Note: the PDK is modified. The flow below ran on ASAP7 with modified .lib files, in which the cells' delays, pin capacitances and power were randomly rescaled. The results are therefore not those of the original ASAP7. The other PDK files (.lef, .gds, wire RC) are unchanged.

[src/rtl/alu_sequencer.sv]
// Three-state sequencer wrapping an external combinational ALU: captures a request,
// allows one cycle for the ALU, then holds the result until it is consumed. Optional macro: STICKY_OVF_EN.
module alu_sequencer #(
    parameter int N = 32
) (
    input  logic         clk,
    input  logic         rst_n,
    input  logic         in_valid,
    output logic         in_ready,
    input  logic [N-1:0] in_a,
    input  logic [N-1:0] in_b,
    input  logic [2:0]   in_f,
    output logic [N-1:0] alu_a,
    output logic [N-1:0] alu_b,
    output logic [2:0]   alu_f,
    input  logic [N-1:0] alu_y,
    input  logic         alu_o,
    input  logic         alu_z,
    output logic         out_valid,
    input  logic         out_ready,
    output logic [N-1:0] out_y,
    output logic         out_o,
    output logic         out_z,
    output logic [15:0]  op_count,
    input  logic         clr_sticky,
    output logic         ovf_sticky
);

    // state | meaning
    // IDLE  | waiting for a request; in_ready high
    // EXEC  | operands on alu_*; result captured at the closing edge
    // DONE  | result held on out_*; out_valid high until out_ready
    typedef enum logic [1:0] {
        IDLE = 2'd0,
        EXEC = 2'd1,
        DONE = 2'd2
    } state_t;

    state_t        state_q;
    logic          in_ready_q;
    logic          out_valid_q;
    logic [N-1:0]  alu_a_q;
    logic [N-1:0]  alu_b_q;
    logic [2:0]    alu_f_q;
    logic [N-1:0]  out_y_q;
    logic          out_o_q;
    logic          out_z_q;
    logic [15:0]   op_count_q;

    always_ff @(posedge clk or negedge rst_n) begin
        if (!rst_n) begin
            state_q     <= IDLE;
            in_ready_q  <= 1'b1;
            out_valid_q <= 1'b0;
            alu_a_q     <= '0;
            alu_b_q     <= '0;
            alu_f_q     <= 3'b000;
            out_y_q     <= '0;
            out_o_q     <= 1'b0;
            out_z_q     <= 1'b0;
            op_count_q  <= 16'h0000;
        end else begin
            case (state_q)
                IDLE: begin
                    if (in_valid) begin
                        alu_a_q    <= in_a;
                        alu_b_q    <= in_b;
                        alu_f_q    <= in_f;
                        in_ready_q <= 1'b0;
                        state_q    <= EXEC;
                    end
                end
                EXEC: begin
                    out_y_q     <= alu_y;
                    out_o_q     <= alu_o;
                    out_z_q     <= alu_z;
                    out_valid_q <= 1'b1;
                    state_q     <= DONE;
                end
                DONE: begin
                    if (out_ready) begin
                        out_valid_q <= 1'b0;
                        in_ready_q  <= 1'b1;
                        op_count_q  <= op_count_q + 16'd1;
                        state_q     <= IDLE;
                    end
                end
                default: begin
                    out_valid_q <= 1'b0;
                    in_ready_q  <= 1'b1;
                    state_q     <= IDLE;
                end
            endcase
        end
    end

    assign in_ready  = in_ready_q;
    assign out_valid = out_valid_q;
    assign alu_a     = alu_a_q;
    assign alu_b     = alu_b_q;
    assign alu_f     = alu_f_q;
    assign out_y     = out_y_q;
    assign out_o     = out_o_q;
    assign out_z     = out_z_q;
    assign op_count  = op_count_q;

`ifdef STICKY_OVF_EN
    logic ovf_sticky_q;
    logic ovf_sticky_d;

    // A capture of overflow takes priority over a simultaneous clear.
    always_comb begin
        ovf_sticky_d = ovf_sticky_q;
        if (clr_sticky) ovf_sticky_d = 1'b0;
        if (state_q == EXEC && alu_o) ovf_sticky_d = 1'b1;
    end

    always_ff @(posedge clk or negedge rst_n) begin
        if (!rst_n) ovf_sticky_q <= 1'b0;
        else        ovf_sticky_q <= ovf_sticky_d;
    end

    assign ovf_sticky = ovf_sticky_q;
`else
    logic unused_clr_sticky;
    assign unused_clr_sticky = clr_sticky;
    assign ovf_sticky        = 1'b0;
`endif

endmodule
[config.mk]
export PLATFORM = asap7
export DESIGN_NAME = alu_sequencer
export DESIGN_NICKNAME = d
export VERILOG_FILES = /design/src/rtl/alu_sequencer.sv
export SDC_FILE = /design/constraint.sdc
export NUM_CORES = 1
export LEC_CHECK = 0
export BC_NLDM_LIB_FILES = /design/modified/asap7sc7p5t_AO_RVT_FF_nldm_211120.lib /design/modified/asap7sc7p5t_INVBUF_RVT_FF_nldm_220122.lib /design/modified/asap7sc7p5t_OA_RVT_FF_nldm_211120.lib /design/modified/asap7sc7p5t_SIMPLE_RVT_FF_nldm_211120.lib /design/modified/asap7sc7p5t_SEQ_RVT_FF_nldm_220123.lib
export BUFFER_PORTS_ARGS = -buffer_cell BUFx2_ASAP7_75t_R
export CORE_MARGIN = 2
export CORE_UTILIZATION = 46
export CORNER = BC
export DETAILED_ROUTE_END_ITERATION = 10
export GPL_TIMING_DRIVEN = 0
export PLACE_DENSITY = 0.78
export SLEW_MARGIN = 20
export SYNTH_ARGS = -nofsm -noshare
export SYNTH_HDL_FRONTEND = slang
export SYNTH_SLANG_ARGS = --single-unit
[constraint.sdc]
# times in ps, capacitances in fF
create_clock -name clk -period 320 [get_ports clk]
set_input_delay 64 -clock clk [delete_from_list [all_inputs] [get_ports clk]]
set_output_delay 64 -clock clk [all_outputs]
set_load 1 [all_outputs]
[asap7_excerpts/config.mk]
# From asap7/config.mk (excerpt)
# The design's config.mk overrides what is set with ?=.
export DONT_USE_CELLS          = *x1p*_ASAP7* *xp*_ASAP7*
export DONT_USE_CELLS          += SDF* ICG*
export IO_PLACER_H             ?= M4
export IO_PLACER_V             ?= M5
export PLACE_DENSITY ?= 0.60
export MIN_ROUTING_LAYER       ?= M2
export MIN_CLK_ROUTING_LAYER   ?= M4
export MAX_ROUTING_LAYER       ?= M7
[asap7_excerpts/tech.lef]
# From asap7/lef/asap7_tech_1x_201209.lef (excerpt)
LAYER M1
  TYPE ROUTING ;
  DIRECTION VERTICAL ;
  PITCH 0.036 ;
  WIDTH 0.018 ;
END M1
LAYER M2
  TYPE ROUTING ;
  DIRECTION HORIZONTAL ;
  WIDTH 0.018 ;
  PITCH 0.045 0.036 ;
END M2
LAYER M3
  TYPE ROUTING ;
  DIRECTION VERTICAL ;
  PITCH 0.036 ;
  WIDTH 0.018 ;
END M3
LAYER M4
  TYPE ROUTING ;
  DIRECTION HORIZONTAL ;
  PITCH 0.048 ;
  WIDTH 0.024 ;
END M4
LAYER M5
  TYPE ROUTING ;
  DIRECTION VERTICAL ;
  PITCH 0.048 ;
  WIDTH 0.024 ;
END M5
LAYER M6
  TYPE ROUTING ;
  DIRECTION HORIZONTAL ;
  PITCH 0.064 ;
  WIDTH 0.032 ;
END M6
LAYER M7
  TYPE ROUTING ;
  DIRECTION VERTICAL ;
  PITCH 0.064 ;
  WIDTH 0.032 ;
  TYPE ROUTING ;
  DIRECTION VERTICAL ;
END M7
# From asap7/lef/asap7sc7p5t_28_R_1x_220121a.lef (excerpt)
SITE asap7sc7p5t
  CLASS CORE ;
  SIZE 0.054 BY 0.270 ;
END asap7sc7p5t
[asap7_excerpts/setRC.tcl]
# From asap7/setRC.tcl (excerpt)
# kohm/um and fF/um, for estimates until the routed wires are extracted.
set_layer_rc -layer M2 -resistance 4.62311E-02 -capacitance 1.84542E-01
set_layer_rc -layer M3 -resistance 3.63251E-02 -capacitance 1.53955E-01
set_layer_rc -layer M4 -resistance 2.03083E-02 -capacitance 1.89434E-01
set_layer_rc -layer M5 -resistance 1.93005E-02 -capacitance 1.71593E-01
set_layer_rc -layer M6 -resistance 1.18619E-02 -capacitance 1.76146E-01
set_layer_rc -layer M7 -resistance 1.25311E-02 -capacitance 1.47030E-01
set_wire_rc -signal -resistance 3.23151E-02 -capacitance 1.73323E-01
set_wire_rc -clock -resistance 5.13971E-02 -capacitance 1.44549E-01
[asap7_excerpts/modified/cells.lib]
/* modified .lib: these are not the original PDK's values */
/* An excerpt, not the whole library; the values are the modified ones that the flow read. It holds,
   for a selection of cell families, the type with the most instances after synthesis (run 1). Some
   cells of the worst setup path after synthesis (run 1) are included. Some of that path's arcs have
   their delay table, with only the index points near the path's slews and loads. Further tables are
   examples, with their first few index points only. Units and nominal conditions, the same in each
   file, are given once. Other cells, attributes and tables are omitted. */
/* /design/modified/asap7sc7p5t_AO_RVT_FF_nldm_211120.lib (modified) */
library (asap7sc7p5t_AO_RVT_FF_nldm_211120) {
  delay_model : table_lookup;
  capacitive_load_unit (1,ff);
  leakage_power_unit : "1pW";
  time_unit : "1ps";
  voltage_unit : "1V";
  nom_voltage : 0.77;
  lu_table_template (delay_template_7x7_x1) {
    variable_1 : input_net_transition;
    variable_2 : total_output_net_capacitance;
  }
  power_lut_template (power_template_7x7_x1) {
    variable_1 : input_transition_time;
    variable_2 : total_output_net_capacitance;
  }
  cell (AO21x1_ASAP7_75t_R) {
    area : 0.08748;
    leakage_power () {
      value : 91.0368;
    }
    pin (Y) {
      direction : output;
      function : "(A1 * A2) + (B)";
      max_capacitance : 46.08;
      timing () {
        related_pin : "A1";
        timing_sense : positive_unate;
        timing_type : combinational;
        cell_rise (delay_template_7x7_x1) {
          index_1 ("5, 10, 20");
          index_2 ("0.72, 1.44");
          values ( \
            "14.8897, 17.6365", \
            "15.9499, 18.7012", \
            "17.7052, 20.5068" \
          );
        }
      }
      internal_power () {
        related_pin : "B";
        when : "(!A1 * !A2)";
        rise_power (power_template_7x7_x1) {
          index_1 ("5, 10");
          index_2 ("0.72, 1.44");
          values ( \
            "0.201792, 0.211285", \
            "0.192103, 0.199914" \
          );
        }
      }
    }
    pin (A1) {
      direction : input;
      capacitance : 0.651008;
    }
    pin (A2) {
      direction : input;
      capacitance : 0.665882;
    }
    pin (B) {
      direction : input;
      capacitance : 0.666186;
    }
  }
}
/* /design/modified/asap7sc7p5t_INVBUF_RVT_FF_nldm_220122.lib (modified) */
library (asap7sc7p5t_INVBUF_RVT_FF_nldm_211120) {
  lu_table_template (delay_template_7x7_x1) {
    variable_1 : input_net_transition;
    variable_2 : total_output_net_capacitance;
  }
  cell (BUFx2_ASAP7_75t_R) {
    area : 0.0729;
    leakage_power () {
      value : 95.6765;
    }
    pin (Y) {
      direction : output;
      function : "A";
      max_capacitance : 92.16;
    }
    pin (A) {
      direction : input;
      capacitance : 0.54819;
    }
  }
  cell (BUFx6f_ASAP7_75t_R) {
    area : 0.1458;
    pin (Y) {
      direction : output;
      function : "A";
      max_capacitance : 184.32;
      timing () {
        related_pin : "A";
        timing_sense : positive_unate;
        timing_type : combinational;
        cell_fall (delay_template_7x7_x1) {
          index_1 ("10, 20, 40");
          index_2 ("2.88, 5.76");
          values ( \
            "16.9737, 19.0298", \
            "20.8796, 22.9676", \
            "26.4855, 28.6893" \
          );
        }
      }
    }
    pin (A) {
      direction : input;
      capacitance : 1.2665;
    }
  }
  cell (INVx1_ASAP7_75t_R) {
    area : 0.04374;
    leakage_power () {
      value : 43.7057;
    }
    pin (Y) {
      direction : output;
      function : "!A";
      max_capacitance : 46.08;
      timing () {
        related_pin : "A";
        timing_sense : negative_unate;
        timing_type : combinational;
        cell_rise (delay_template_7x7_x1) {
          index_1 ("5, 10, 20");
          index_2 ("0.72, 1.44");
          values ( \
            "6.79544, 9.37931", \
            "8.72925, 11.5796", \
            "11.466, 15.2521" \
          );
        }
      }
    }
    pin (A) {
      direction : input;
      capacitance : 0.847808;
    }
  }
}
/* /design/modified/asap7sc7p5t_OA_RVT_FF_nldm_211120.lib (modified) */
library (asap7sc7p5t_OA_RVT_FF_nldm_211120) {
  lu_table_template (delay_template_7x7_x1) {
    variable_1 : input_net_transition;
    variable_2 : total_output_net_capacitance;
  }
  cell (OAI21x1_ASAP7_75t_R) {
    area : 0.11664;
    leakage_power () {
      value : 102.564;
    }
    pin (Y) {
      direction : output;
      function : "(!A1 * !A2) + (!B)";
      max_capacitance : 46.08;
      timing () {
        related_pin : "A1";
        timing_sense : negative_unate;
        timing_type : combinational;
        cell_rise (delay_template_7x7_x1) {
          index_1 ("5, 10, 20");
          index_2 ("0.72, 1.44, 2.88");
          values ( \
            "7.92906, 9.92164, 13.7769", \
            "9.4947, 11.456, 15.323", \
            "12.1076, 14.5335, 18.6758" \
          );
        }
      }
    }
    pin (A1) {
      direction : input;
      capacitance : 1.61097;
    }
    pin (A2) {
      direction : input;
      capacitance : 1.4026;
    }
    pin (B) {
      direction : input;
      capacitance : 1.79256;
    }
  }
}
/* /design/modified/asap7sc7p5t_SIMPLE_RVT_FF_nldm_211120.lib (modified) */
library (asap7sc7p5t_SIMPLE_RVT_FF_nldm_250407) {
  lu_table_template (delay_template_7x7) {
    variable_1 : input_net_transition;
    variable_2 : total_output_net_capacitance;
  }
  power_lut_template (power_template_7x7) {
    variable_1 : input_transition_time;
    variable_2 : total_output_net_capacitance;
  }
  cell (AND2x2_ASAP7_75t_R) {
    area : 0.08748;
    cell_leakage_power : 77.6811;
    leakage_power () {
      value : 77.6811;
    }
    pin (Y) {
      direction : output;
      function : "(A * B)";
      max_capacitance : 92.16;
      timing () {
        related_pin : "A";
        timing_sense : positive_unate;
        timing_type : combinational;
        cell_rise (delay_template_7x7) {
          index_1 ("5, 10, 20");
          index_2 ("1.44, 2.88");
          values ( \
            "23.3091, 27.3003", \
            "24.8649, 28.8523", \
            "27.6415, 31.6501" \
          );
        }
      }
    }
    pin (A) {
      direction : input;
      capacitance : 0.576838;
    }
    pin (B) {
      direction : input;
      capacitance : 0.588551;
    }
  }
  cell (NAND2x1_ASAP7_75t_R) {
    area : 0.08748;
    cell_leakage_power : 92.0087;
    leakage_power () {
      value : 92.0087;
    }
    pin (Y) {
      direction : output;
      function : "(!A) + (!B)";
      max_capacitance : 46.08;
      timing () {
        related_pin : "A";
        timing_sense : negative_unate;
        timing_type : combinational;
        cell_rise (delay_template_7x7) {
          index_1 ("5, 10");
          index_2 ("0.72, 1.44");
          values ( \
            "10.0814, 12.6844", \
            "12.2122, 14.8307" \
          );
        }
      }
    }
    pin (A) {
      direction : input;
      capacitance : 1.07898;
    }
    pin (B) {
      direction : input;
      capacitance : 1.08055;
    }
  }
  cell (NOR2x1_ASAP7_75t_R) {
    area : 0.08748;
    cell_leakage_power : 61.4697;
    leakage_power () {
      value : 61.4697;
    }
    pin (Y) {
      direction : output;
      function : "(!A * !B)";
      max_capacitance : 46.08;
      timing () {
        related_pin : "A";
        timing_sense : negative_unate;
        timing_type : combinational;
        cell_rise (delay_template_7x7) {
          index_1 ("5, 10");
          index_2 ("0.72, 1.44, 2.88");
          values ( \
            "7.00172, 8.95111, 12.7639", \
            "8.25938, 10.271, 14.1028" \
          );
        }
      }
      internal_power () {
        related_pin : "B";
        rise_power (power_template_7x7) {
          index_1 ("5, 10, 20");
          index_2 ("0.72, 1.44, 2.88");
          values ( \
            "0.91496, 0.936105, 0.953111", \
            "0.891451, 0.908986, 0.932095", \
            "0.887296, 0.896194, 0.910931" \
          );
        }
      }
    }
    pin (A) {
      direction : input;
      capacitance : 1.06765;
    }
    pin (B) {
      direction : input;
      capacitance : 1.08211;
    }
  }
  cell (OR4x1_ASAP7_75t_R) {
    area : 0.10206;
    cell_leakage_power : 77.8507;
    leakage_power () {
      value : 77.8507;
    }
    pin (Y) {
      direction : output;
      function : "(A) + (B) + (C) + (D)";
      max_capacitance : 46.08;
    }
    pin (A) {
      direction : input;
      capacitance : 0.781747;
    }
    pin (B) {
      direction : input;
      capacitance : 0.730238;
    }
    pin (C) {
      direction : input;
      capacitance : 0.728677;
    }
    pin (D) {
      direction : input;
      capacitance : 0.750227;
    }
  }
  cell (OR4x2_ASAP7_75t_R) {
    area : 0.11664;
    pin (Y) {
      direction : output;
      function : "(A) + (B) + (C) + (D)";
      max_capacitance : 92.16;
      timing () {
        related_pin : "D";
        timing_sense : positive_unate;
        timing_type : combinational;
        cell_fall (delay_template_7x7) {
          index_1 ("20, 40");
          index_2 ("2.88, 5.76, 11.52");
          values ( \
            "60.1896, 68.6848, 82.6057", \
            "64.4553, 72.9586, 86.9018" \
          );
        }
      }
    }
    pin (A) {
      direction : input;
      capacitance : 0.781774;
    }
    pin (B) {
      direction : input;
      capacitance : 0.730624;
    }
    pin (C) {
      direction : input;
      capacitance : 0.727903;
    }
    pin (D) {
      direction : input;
      capacitance : 0.749361;
    }
  }
  cell (OR5x1_ASAP7_75t_R) {
    area : 0.11664;
    pin (Y) {
      direction : output;
      function : "(A) + (B) + (C) + (D) + (E)";
      max_capacitance : 46.08;
      timing () {
        related_pin : "D";
        timing_sense : positive_unate;
        timing_type : combinational;
        cell_fall (delay_template_7x7) {
          index_1 ("20, 40");
          index_2 ("0.72, 1.44, 2.88");
          values ( \
            "54.4354, 59.5813, 67.9096", \
            "58.9552, 64.1479, 72.5222" \
          );
        }
      }
    }
    pin (A) {
      direction : input;
      capacitance : 0.675135;
    }
    pin (B) {
      direction : input;
      capacitance : 0.621749;
    }
    pin (C) {
      direction : input;
      capacitance : 0.619364;
    }
    pin (D) {
      direction : input;
      capacitance : 0.619847;
    }
    pin (E) {
      direction : input;
      capacitance : 0.668362;
    }
  }
  cell (TIEHIx1_ASAP7_75t_R) {
    area : 0.04374;
    cell_leakage_power : 1.09835;
    leakage_power () {
      value : 1.09835;
    }
    pin (H) {
      direction : output;
      function : "1";
    }
  }
  cell (XNOR2x2_ASAP7_75t_R) {
    area : 0.16038;
    cell_leakage_power : 189.869;
    leakage_power () {
      value : 189.869;
    }
    pin (Y) {
      direction : output;
      function : "(A * B) + (!A * !B)";
      max_capacitance : 92.16;
      timing () {
        related_pin : "B";
        timing_sense : non_unate;
        timing_type : combinational;
        cell_rise (delay_template_7x7) {
          index_1 ("10, 20, 40");
          index_2 ("1.44, 2.88, 5.76");
          values ( \
            "23.7053, 26.1754, 30.6083", \
            "26.5767, 29.0452, 33.4815", \
            "30.5026, 32.9736, 37.4122" \
          );
        }
      }
    }
    pin (A) {
      direction : input;
      capacitance : 1.33116;
    }
    pin (B) {
      direction : input;
      capacitance : 1.24764;
    }
  }
}
/* /design/modified/asap7sc7p5t_SEQ_RVT_FF_nldm_220123.lib (modified) */
library (asap7sc7p5t_SEQ_RVT_FF_nldm_220123) {
  lu_table_template (delay_template_7x7) {
    variable_1 : input_net_transition;
    variable_2 : total_output_net_capacitance;
  }
  power_lut_template (passive_power_template_7x1) {
    variable_1 : input_transition_time;
  }
  cell (DFFASRHQNx1_ASAP7_75t_R) {
    area : 0.37908;
    leakage_power () {
      value : 289.82;
    }
    pin (QN) {
      direction : output;
      function : "IQN";
      max_capacitance : 46.08;
      timing () {
        related_pin : "CLK";
        timing_sense : non_unate;
        timing_type : rising_edge;
        cell_fall (delay_template_7x7) {
          index_1 ("5, 10");
          index_2 ("0.72, 1.44, 2.88");
          values ( \
            "58.0706, 64.3007, 74.343", \
            "60.5068, 66.7449, 76.7883" \
          );
        }
      }
    }
    pin (CLK) {
      direction : input;
      capacitance : 0.543404;
      internal_power () {
        when : "(!D * !RESETN * !SETN * !QN)";
        rise_power (passive_power_template_7x1) {
          index_1 ("5, 10, 20");
          values ( \
            "0.52851, 0.520863, 0.513456" \
          );
        }
      }
    }
    pin (D) {
      direction : input;
      capacitance : 0.673303;
    }
    pin (RESETN) {
      direction : input;
      capacitance : 0.867142;
    }
    pin (SETN) {
      direction : input;
      capacitance : 1.25762;
    }
    ff (IQN,IQNN) {
      clear : "!SETN";
      clocked_on : "CLK";
      next_state : "!D";
      preset : "!RESETN";
    }
  }
}
Results with the modified .lib:
# [Word-level counts from Yosys, hierarchy flattened]
# Index checks and enable logic that the tools add are counted.
[word_totals] in_bits=106 output_inout_bits=120 reg_bits=121
[op_classes] reduce_logical=6 mux=8 n_bitwise=2 add_sub_neg=1 eq_ne=4
[ops] cell="$add 16x1->16 const B" count=1
[ops] cell="$reduce_and 2->1" count=4
[ops] cell="$pmux 1 s3" count=2
[ops] cell="$pmux 2 s3" count=1
[ops] cell="$mux 2" count=2
[ops] cell="$ne 2x2->1 const B" count=2
[ops] cell="$mux 1" count=3
[ops] cell="$reduce_and 3->1" count=1
[ops] cell="$eq 2x1->1 const B" count=1
[ops] cell="$eq 2x2->1 const B" count=1
[ops] cell="$logic_not 2->1" count=1
[ops] cell="$not 1->1" count=2

# [Depth between registers and ports, before layout]
# Gate-level depths: netlist (run 1).
[logic_depth] depth_word=3 ltp_mapped=6 ltp_nobuf=4

# [Worst setup path after synthesis (run 1)]
# OpenSTA, ideal clock, no wires.
[synth_path] path_type="reg2reg" from="register op_count_q[4], in the netlist op_count[4]" to="register op_count_q[13], in the netlist op_count[13]" setup_ps=23.5 setup_slack_ps=4.5 arrival_ps=292.0 period_less_slack_ps=315.5 required_time_ps=296.5 stages_incl_launch_ff=6 path_buffers=1 path_cell_list="DFFASRHQNx1 > BUFx6f > OR4x1 > OR4x2 > OR5x1 > XNOR2x2"
[synth_between] elab_chain_len=1
[synth_rtl] item="start: declaration" line="48" text="logic [15:0] op_count_q;"
[synth_rtl] item="start signal: assignment" line="84" text="op_count_q <= op_count_q + 16'd1;"
[synth_rtl] item="$add 16x1->16" line="84"
# No other way between the ends.
# A chain may end at the register's enable or synchronous reset.

# [Final worst setup path (run 1)]
[layout_path] from="register op_count_q[4], in the netlist op_count[4]" to="register op_count_q[14], in the netlist op_count[14]"
# The elaborated chain is that of the path after synthesis.

# [Cells and area after synthesis (run 1), for the excerpt's cell types]
[synth_cell_usage] cell="INVx1" count=122 total_area_um2=5.336
[synth_cell_usage] cell="DFFASRHQNx1" count=121 total_area_um2=45.869
[synth_cell_usage] cell="NOR2x1" count=103 total_area_um2=9.010
[synth_cell_usage] cell="AO21x1" count=102 total_area_um2=8.923
[synth_cell_usage] cell="BUFx2" count=26 total_area_um2=1.895
[synth_cell_usage] cell="XNOR2x2" count=14 total_area_um2=2.245
[synth_cell_usage] cell="OR4x1" count=7 total_area_um2=0.714
[synth_cell_usage] cell="OR5x1" count=3 total_area_um2=0.350
[synth_cell_usage] cell="AND2x2" count=3 total_area_um2=0.262
[synth_cell_usage] cell="OAI21x1" count=2 total_area_um2=0.233
[synth_cell_usage] cell="BUFx6f" count=1 total_area_um2=0.146
[synth_cell_usage] cell="OR4x2" count=1 total_area_um2=0.117
[synth_cell_usage] cell="NAND2x1" count=1 total_area_um2=0.087
[synth_cell_usage] cell="TIEHIx1" count=1 total_area_um2=0.044
[synth_cell_usage] cell="other types (7)" count=13 total_area_um2=1.137
[synth_cell_usage] cell="all cells" count=520 total_area_um2=76.370

# [Slew, load and delay along the worst setup path after synthesis (run 1)]
# OpenSTA, ideal clock, no wires.
[synth_launch] path_type="reg2reg" launch_clock_arrival_ps=0.0
[synth_arcs] cell="DFFASRHQNx1" pins="CLK to QN" edge_in_out="rise to fall" in_slew_ps=0.0 fanout=1 load_fF=1.26 arc_delay_ps=60.3 t_out_ps=60.3
[synth_arcs] cell="BUFx6f" pins="A to Y" edge_in_out="fall to fall" in_slew_ps=28.5 fanout=6 load_fF=5.10 arc_delay_ps=24.9 t_out_ps=85.2
[synth_arcs] cell="OR4x1" pins="B to Y" edge_in_out="fall to fall" in_slew_ps=10.8 fanout=3 load_fF=2.55 arc_delay_ps=50.8 t_out_ps=136.0
[synth_arcs] cell="OR4x2" pins="D to Y" edge_in_out="fall to fall" in_slew_ps=31.8 fanout=6 load_fF=5.07 arc_delay_ps=69.2 t_out_ps=205.2
[synth_arcs] cell="OR5x1" pins="D to Y" edge_in_out="fall to fall" in_slew_ps=36.0 fanout=1 load_fF=1.13 arc_delay_ps=61.0 t_out_ps=266.2
[synth_arcs] cell="XNOR2x2" pins="B to Y" edge_in_out="fall to rise" in_slew_ps=22.9 fanout=1 load_fF=0.67 arc_delay_ps=25.8 t_out_ps=292.0
[synth_capture] arrival_ps=292.0 required_time_ps=296.5 setup_slack_ps=4.5

Results with the modified .lib:
==> results.md, run 1 <==
Setup path:
- In this run the worst setup path terminates at op_count[14].
- The source of the critical timing path is op_count[4].
- The data arrival time of the worst path is 371 ps.
- The sort of element at the end of the critical path is a flop.
- The endpoint identified for the worst register-to-register timing path is op_count[14].
- The startpoint of the most critical register-to-register path is op_count[4].
- The type of the worst setup path is flop to flop.
- The worst register-to-register path has a setup slack of 4 ps.
- The maximum fanout count along the critical path is 6.
- At the worst endpoint, the required time is 376 ps.
- STA classifies the critical path startpoint as a flop.
- Measured in cells, the most critical reg-to-reg path has a length of 5.

Power and ir drop:
- The total power is 4.13 mW.
- The maximum resistive drop on vdd is 0.00941 V.
- In this run the power density over the cells is 36,000 nW/µm².
- In this run the static leakage power is 65.7 nW.

Route:
- The M2 routed wirelength after detailed routing is 690 µm.
- The total wire length after detailed routing is 2150 µm.
- Summing over every cut layer, the via total after detailed routing is 6,327.
- The highest routing layer actually used is M5.
- The count of TritonRoute iterations in the first routing pass is 4.
- After detailed routing, the number of vias per cell comes to 5.78.
- The M4 wirelength from detailed routing is 425 µm.
- The post-detailed-route DRC marker count is 0.
- The final routed wire length divided by cell count is 1.97 µm.
- The M3 layer wire length in the routed design is 940 µm.
- The number of violations reported at the end of detailed-routing iteration 0 is 130.
- The antenna violation net count after detailed routing is 0.

Synth:
- The instance count of the mapped netlist is 520.
- The mapped netlist covers 76.4 µm².
- Yosys instantiated no cell more often than INVx1_ASAP7_75t_R.
- The number of storage elements in the synthesis netlist is 121.
- By count the netlist is led by INVx1_ASAP7_75t_R, DFFASRHQNx1_ASAP7_75t_R, NOR2x1_ASAP7_75t_R.
- The distinct cell type count of the synthesized netlist is 21.
- The largest area contributor in the synthesized netlist is DFFASRHQNx1_ASAP7_75t_R.
- Counting flops with an async set or reset pin after synthesis yields a share of 100%.
- Sorting the synthesized cells by area gives the leading types as DFFASRHQNx1_ASAP7_75t_R, NOR2x1_ASAP7_75t_R, AO21x1_ASAP7_75t_R.
- The sequential area share after synthesis is 60.1%.
- After synthesis, the mean cell area works out to 0.147 µm².
- The warning count from the yosys run is 1.
- The main flop type after synthesis is DFFASRHQNx1_ASAP7_75t_R.
- The share of synthesized area in the top cell type comes to 60.1%.

Cells and area:
- The area growth from synthesis to layout is 50.2%.
- Cells with a size suffix above 1 make up 40.9% of the layout.
- The finished layout cell area is 115 µm².
- The final core utilization is 70.6%.
- In the final design database the tool counted 1,097 nets.
- The antenna diode instance count is 0.
- The post-route non-filler standard cell count is 1,095.

Placed design:
- Prior to clock tree synthesis, the placed netlist has a worst setup slack of -5.65 ps.
- The half-perimeter wire length after placement is 1550 µm.
- In this run the cell area measured after placement is 101 µm².
- Routability-driven placement finished with a final weighted congestion of 0.585.
- In this run the tool buffered the top-level ports with 223 buffer cells.
- After detailed placement, the design holds a cell count of 959.

Timing:
- Setup violations remaining at the end of the flow were counted as 0.
- For the pin with the worst max-slew slack, the measured transition is 101 ps.
- After layout, the worst path uses 98.7% of the clock period.
- The number of max-slew violations in the final report is 0.
- The worst slack on hold paths is 5.43 ps.
- Adding up every negative setup slack in the final design gives 0 ps.
- The smallest setup slack after layout is 4.21 ps.
- The number of hold violations in the final report was 0.
- In this run the tightest slew margin relative to its limit is 68.4%.
- Derived from the worst setup path, the maximum achievable clock frequency is 3170 MHz.
- Clock skew on the completed layout was measured at 3.69 ps.
- The clock period minus final worst setup slack is 316 ps.

Clocking:
- In this run, CTS created clock tree buffers numbering 17.
- The number of buffers on the longest clock path is 2.
- TritonCTS built the clock tree.
- The level count of the clock H-tree is 4.
- The CTS sink count is 121.
- The master cell of the clock root buffer is BUFx4_ASAP7_75t_R.
- Clock-pin slew was measured on the worst setup and hold paths at 13 ps.
- The worst-skew pair later-pin latency is 78 ps.

Global route:
- The global-route usage over all layers is 9.08%.
- The first-pass GRT wire length is 3300 µm.
- Entering global routing, the biggest net connects 45 pins.
- The number of global-route vias before repair is 5,951.
- Summed over all layers, the global routing overflow is 0.

Die:
- The vertical extent of the die is 16.9 µm.
- The core region is 162 µm².
- The I/O pin count is 226.
- The floorplan step defined a die boundary enclosing 285 µm².
- The floorplan step set the die width to 16.9 µm.
- The initial utilization of the core area, before any placement, comes to 47.0%.
- The placement row count is 47.

Hold path:
- The class of the most critical hold timing path is primary input to asynchronous set/reset pin.

Flow run:
- The number of maximum-capacitance constraint violations is 0.

Run status:
- The flow ran to the end, and the final reports show no timing, DRC or antenna violations.
placed cells by master (no fill, tap or decap):
cell / Yosys / layout
BUFx2_ASAP7_75t_R: 26 / 349
INVx1_ASAP7_75t_R: 122 / 122
DFFASRHQNx1_ASAP7_75t_R: 121 / 121
TIEHIx1_ASAP7_75t_R: 1 / 121
NOR2x1_ASAP7_75t_R: 103 / 103
AO21x1_ASAP7_75t_R: 102 / 102
BUFx10_ASAP7_75t_R: 0 / 16
XNOR2x2_ASAP7_75t_R: 14 / 14
BUFx3_ASAP7_75t_R: 1 / 7
OR4x1_ASAP7_75t_R: 7 / 7
OR3x1_ASAP7_75t_R: 6 / 6
BUFx4f_ASAP7_75t_R: 0 / 5
AND2x2_ASAP7_75t_R: 3 / 3
OR5x1_ASAP7_75t_R: 3 / 3
BUFx24_ASAP7_75t_R: 0 / 3
AND3x1_ASAP7_75t_R: 2 / 2
OAI21x1_ASAP7_75t_R: 2 / 2
BUFx4_ASAP7_75t_R: 0 / 2
INVx3_ASAP7_75t_R: 0 / 2
INVx2_ASAP7_75t_R: 0 / 2
BUFx16f_ASAP7_75t_R: 0 / 2
BUFx6f_ASAP7_75t_R: 1 / 1
OR4x2_ASAP7_75t_R: 1 / 1
NAND2x1_ASAP7_75t_R: 1 / 1
OR2x2_ASAP7_75t_R: 1 / 1
OA21x2_ASAP7_75t_R: 1 / 1
AOI21x1_ASAP7_75t_R: 1 / 1
TIELOx1_ASAP7_75t_R: 1 / 1
worst max-delay path: stages (launching register included):
cell	delay, ps
DFFASRHQNx1_ASAP7_75t_R	67
BUFx6f_ASAP7_75t_R	25
OR4x1_ASAP7_75t_R	44
OR4x2_ASAP7_75t_R	68
OR5x1_ASAP7_75t_R	62
XNOR2x2_ASAP7_75t_R	26
layer usage:
metal / up-vias / GRT usage, %
M5: 0 / 2.64
M1: 2375 / -
M7: - / 0
M4: 109 / 6.72
M3: 583 / 16.5
M6: 0 / 0
M2: 3260 / 19.2
how the worst min path moves through the flow:
| stage | start | to | cells past startpoint |
|---|---|---|---|
| finish | rst_n | alu_b[0] | 2 |
| global route | rst_n | alu_a[25] | 2 |
| CTS | rst_n | alu_b[0] | 2 |
| detailed placement | in_ready | in_ready | 1 |
| global placement | in_ready | in_ready | 1 |
| floorplan | rst_n | in_ready | 0 |
state kept, by name, summed over array words and instances, names as in the netlist:
| name | count |
|---|---|
| out_valid | 1 |
| state_q | 2 |
| in_ready | 1 |
| out_z | 1 |
| alu_f | 3 |
| alu_b | 32 |
| alu_a | 32 |
| out_o | 1 |
| op_count | 16 |
| out_y | 32 |
kinds of logic (layout without fill, tap and decap cells):
kind of cell / after synthesis / count (layout) / share of synthesized area [%]
xor gates and xnor gates: 14 / 14 / 2.94
AOI/OAI and AO/OA: 106 / 106 / 12.3
DFF: 121 / 121 / 60.1
other: 2 / 122 / 0.115
buffers and inverters: 150 / 511 / 9.77
and+or+nand+nor: 127 / 127 / 14.8
where the power goes:
part	switching [mW]	total [mW]	internal [mW]	leakage [nW]
Sequential	0.207	1.65	1.44	20.9
Clock	0.243	0.920	0.677	5.73
Combinational	0.591	1.56	0.965	39.0
Total	1.04	4.13	3.08	65.7
timing repair:
action	4_1_cts	5_1_grt
hold buffers	102	0
pin swaps	4	2
gates resized for setup	1	0
endpoints found under the setup margin	3	2
hold endpoints to repair	136	0
setup buffers	3	2
cell type report:
class,instances,area [µm²]
timing repair buffer,332,24.8
multi-input combinational,247,22.9
tap,94,2.74
tie,122,5.34
clock buffer,25,5.26
clock inverter,4,0.262
sequential,121,45.9
fill,747,47.7
buffer,28,2.14
inverter,122,5.34
Power figures use the tool's default switching activity.
==> run 2: changes to the inputs <==
Settings changed: PLACE_DENSITY 0.78 to 0.79.
Results with the modified .lib:
==> run 2 against run 1 <==
First-iteration DRC count rose by 4.6%. Maximum frequency rose by 0.13%. Register-to-register slack barely moved. Wire length fell by 4.3%. Combinational power barely moved. Critical path type unchanged. Global-route usage fell by 0.36 points. Via count rose by 0.44%. Clock power fell by 20%.
==> results.md, run 2 (synthesis gave the netlist of run 1 again) <==
Run status:
- Status: finished, final reports clean (unchanged).

Timing:
- The slew of the pin with the lowest slew margin is 87.2 ps (was 101 ps).
- Setup repair after global routing left no endpoint under its margin.
- The number of hold violations in the final report is 0 (unchanged).
- The worst clock skew is 3.67 ps (was 3.69 ps).
- The remaining max-slew budget at the tightest pin is 72.8% (was 68.4%).
- The clock period minus final worst setup slack is 315 ps (was 316 ps).
- The total setup violations reported at the end of the flow is 0 (unchanged).
- The portion of the clock cycle consumed by the worst path in the final layout came to 98.6% (was 98.7%).
- The highest clock rate is 3170 MHz (about the same).
- The number of max-slew violations in the final report came to 0 (unchanged).

Clocking:
- The count of instances resized after the clock tree is built is 0 (was 1).
- The CTS tree is built (unchanged).
- The master cell of the clock root buffer is BUFx4_ASAP7_75t_R (unchanged).
- The number of buffers on the longest clock path came to 2 (unchanged).
- The worst-skew pair later-pin latency was 77 ps (was 78 ps).
- The clock transition at the registers of the reported paths came to 14 ps (was 13 ps).
- The level count of the clock H-tree came to 4 (unchanged).
- The number of CTS-inserted buffers came to 17 (unchanged).
- The CTS sink count is 121 (unchanged).

Setup path:
- The source of the critical timing path is op_count[3] (was op_count[4]).
- The category of the worst setup path launch point is a flop (unchanged).
- The sort of element at the end of the critical path is a flop (unchanged).
- Crit-path cells: BUFx3, OR4x1, OR4x2, OR5x1, XNOR2x2 (was BUFx6f, OR4x1, OR4x2, OR5x1, XNOR2x2).
- The cell with the largest stage delay on the worst path is OR4x2_ASAP7_75t_R (unchanged).
- The type of the worst setup path is flop to flop (unchanged).
- The delay of the slowest cell on the worst path is 67 ps (was 68 ps).
- The startpoint of the most critical register-to-register path is op_count[3] (was op_count[4]).
- The maximum fanout count along the critical path came to 6 (unchanged).
- The required time at the endpoint of the critical path came to 376 ps (about the same).
- The data arrival time of the worst path is 372 ps (was 371 ps).

Placed design:
- The half-perimeter wire length after placement is 1540 µm (was 1550 µm).
- The routability congestion estimate from global placement is 0.582 (was 0.585).
- The area of placed instances is 101 µm² (unchanged).
- The number of buffer cells added on primary ports is 223 (unchanged).

Route:
- The via density per instance is 5.80 (was 5.78).
- The total number of vias was 6,355 (was 6,327).
- The post-detailed-route DRC marker count is 0 (unchanged).
- The antenna violation net count after detailed routing is 0 (unchanged).
- The total wire length after detailed routing is 2060 µm (was 2150 µm).
- The count of TritonRoute iterations in the first routing pass came to 4 (unchanged).
- The final routed wire length divided by cell count is 1.88 µm (was 1.97 µm).
- The number of violations reported at the end of detailed-routing iteration 0 was 136 (was 130).

Cells and area:
- The total number of nets in the final design is 1,096 (was 1,097).
- The layout cell share with drive strength beyond 1 is 40.9% (about the same).
- The finished layout cell area came to 114 µm² (was 115 µm²).
- The antenna diode instance count is 0 (unchanged).
- Commonest cells after routing, fill and taps aside: BUFx2_ASAP7_75t_R, INVx1_ASAP7_75t_R, DFFASRHQNx1_ASAP7_75t_R, TIEHIx1_ASAP7_75t_R, NOR2x1_ASAP7_75t_R (unchanged).
- The total of fill cells in the finished design is 773 (was 747).
- The most frequent standard cell in the layout excluding fill and tap cells is BUFx2_ASAP7_75t_R (unchanged).
- The area growth from synthesis to layout is 48.7% (was 50.2%).
- The area taken by flip-flops and latches is 45.9 µm² (unchanged).
- The area of the multi-input gates is 22.9 µm² (unchanged).

Global route:
- The global routing M2 resource utilization was 19.0% (was 19.2%).
- The first-pass GRT wire length is 3170 µm (was 3300 µm).
- The global-route usage over all layers is 8.72% (was 9.08%).
- The overflow left after global routing came to 0 (unchanged).
- The number of global-route vias before repair is 5,864 (was 5,951).
- The maximum number of pins on one net before global-route repair is 49 (was 45).
- The M3 capacity usage during global routing came to 15.2% (was 16.5%).
- The most used routing layer in global routing is M2 (unchanged).
- The fraction of M4 tracks used by global routing came to 5.98% (was 6.72%).

Power and ir drop:
- The static leakage is 64.2 nW (was 65.7 nW).
- The total power was 3.93 mW (was 4.13 mW).
- The cell area power density is 34,600 nW/µm² (was 36,000 nW/µm²).
- The maximum resistive drop on vdd came to 0.00850 V (was 0.00941 V).

Die:
- The floorplan die area is 285 µm² (unchanged).
- The placement row count is 47 (unchanged).
- The floorplan core area is 162 µm² (unchanged).
- The effective utilization at floorplan came to 47.0% (unchanged).
- The vertical extent of the die is 16.9 µm (unchanged).
- The I/O pin count is 226 (unchanged).
- The die extent in x is 16.9 µm (unchanged).

Hold path:
- The class of the most critical hold timing path is primary input to asynchronous set/reset pin (unchanged).

Flow run:
- The number of maximum-capacitance constraint violations is 0 (unchanged).
## run 2: worst paths after layout
path | end | slack, ps | depth (start not counted)
worst max-delay path | op_count[13] | 5 | 5
worst min-delay path | alu_b[3] | 4 | 2
worst max register to register | op_count[13] | 5 | 5
worst min register to register | in_ready | 64 | 1
max in group asynchronous | in_ready | 195 | 3
min in group clk | out_y[18] | 12 | 3
## run 2: through the flow
step	hold WS (ps)	utilization (%)	cells	setup slack (ps)	TNS [ps]
2_1_floorplan	23.0	-	640	4.55	0
3_3_place_gp	63.4	62.0	957	-58.6	-66.4
3_5_place_dp	64.0	62.4	959	-6.09	-10.7
4_1_cts	4.03	69.9	1095	1.45	0
5_1_grt	0.358	69.9	1096	1.42	0
6_report	4.18	69.9	1096	4.63	0
## run 2: layer usage
layer / up-vias / routed length (µm)
M1: 2375 / -
M2: 3283 / 707
M7: - / 0
M4: 118 / 374
M6: 0 / 0
M5: 2 / 124
M3: 577 / 855
## run 2: critical path: cells and delay by family (launching register included)
kind | cells | cell delay (ps)
buffers and inverters | 1 | 27
flip-flops | 1 | 62
AND/OR/NAND/NOR | 3 | 177
XOR/XNOR | 1 | 26
## run 2: power by group
part / switching [mW] / internal, mW
logic: 0.585 / 0.961
clock network: 0.242 / 0.497
registers: 0.205 / 1.44
total: 1.03 / 2.90
## run 2: cell type report
type / count / share of cell area (%)
buffer: 28 / 1.87
clock buffer: 22 / 3.44
clock inverter: 9 / 0.501
inverter: 122 / 4.70
multi-input combinational: 247 / 20.2
sequential: 121 / 40.4
tap: 94 / 2.41
tie: 122 / 4.70
timing repair buffer: 331 / 21.8
## run 2: timing repair
action,4_1_cts,5_1_grt
pin swaps,2,1
hold endpoints to repair,129,0
setup buffers,3,1
setup endpoints to repair,3,2
hold buffers,102,0
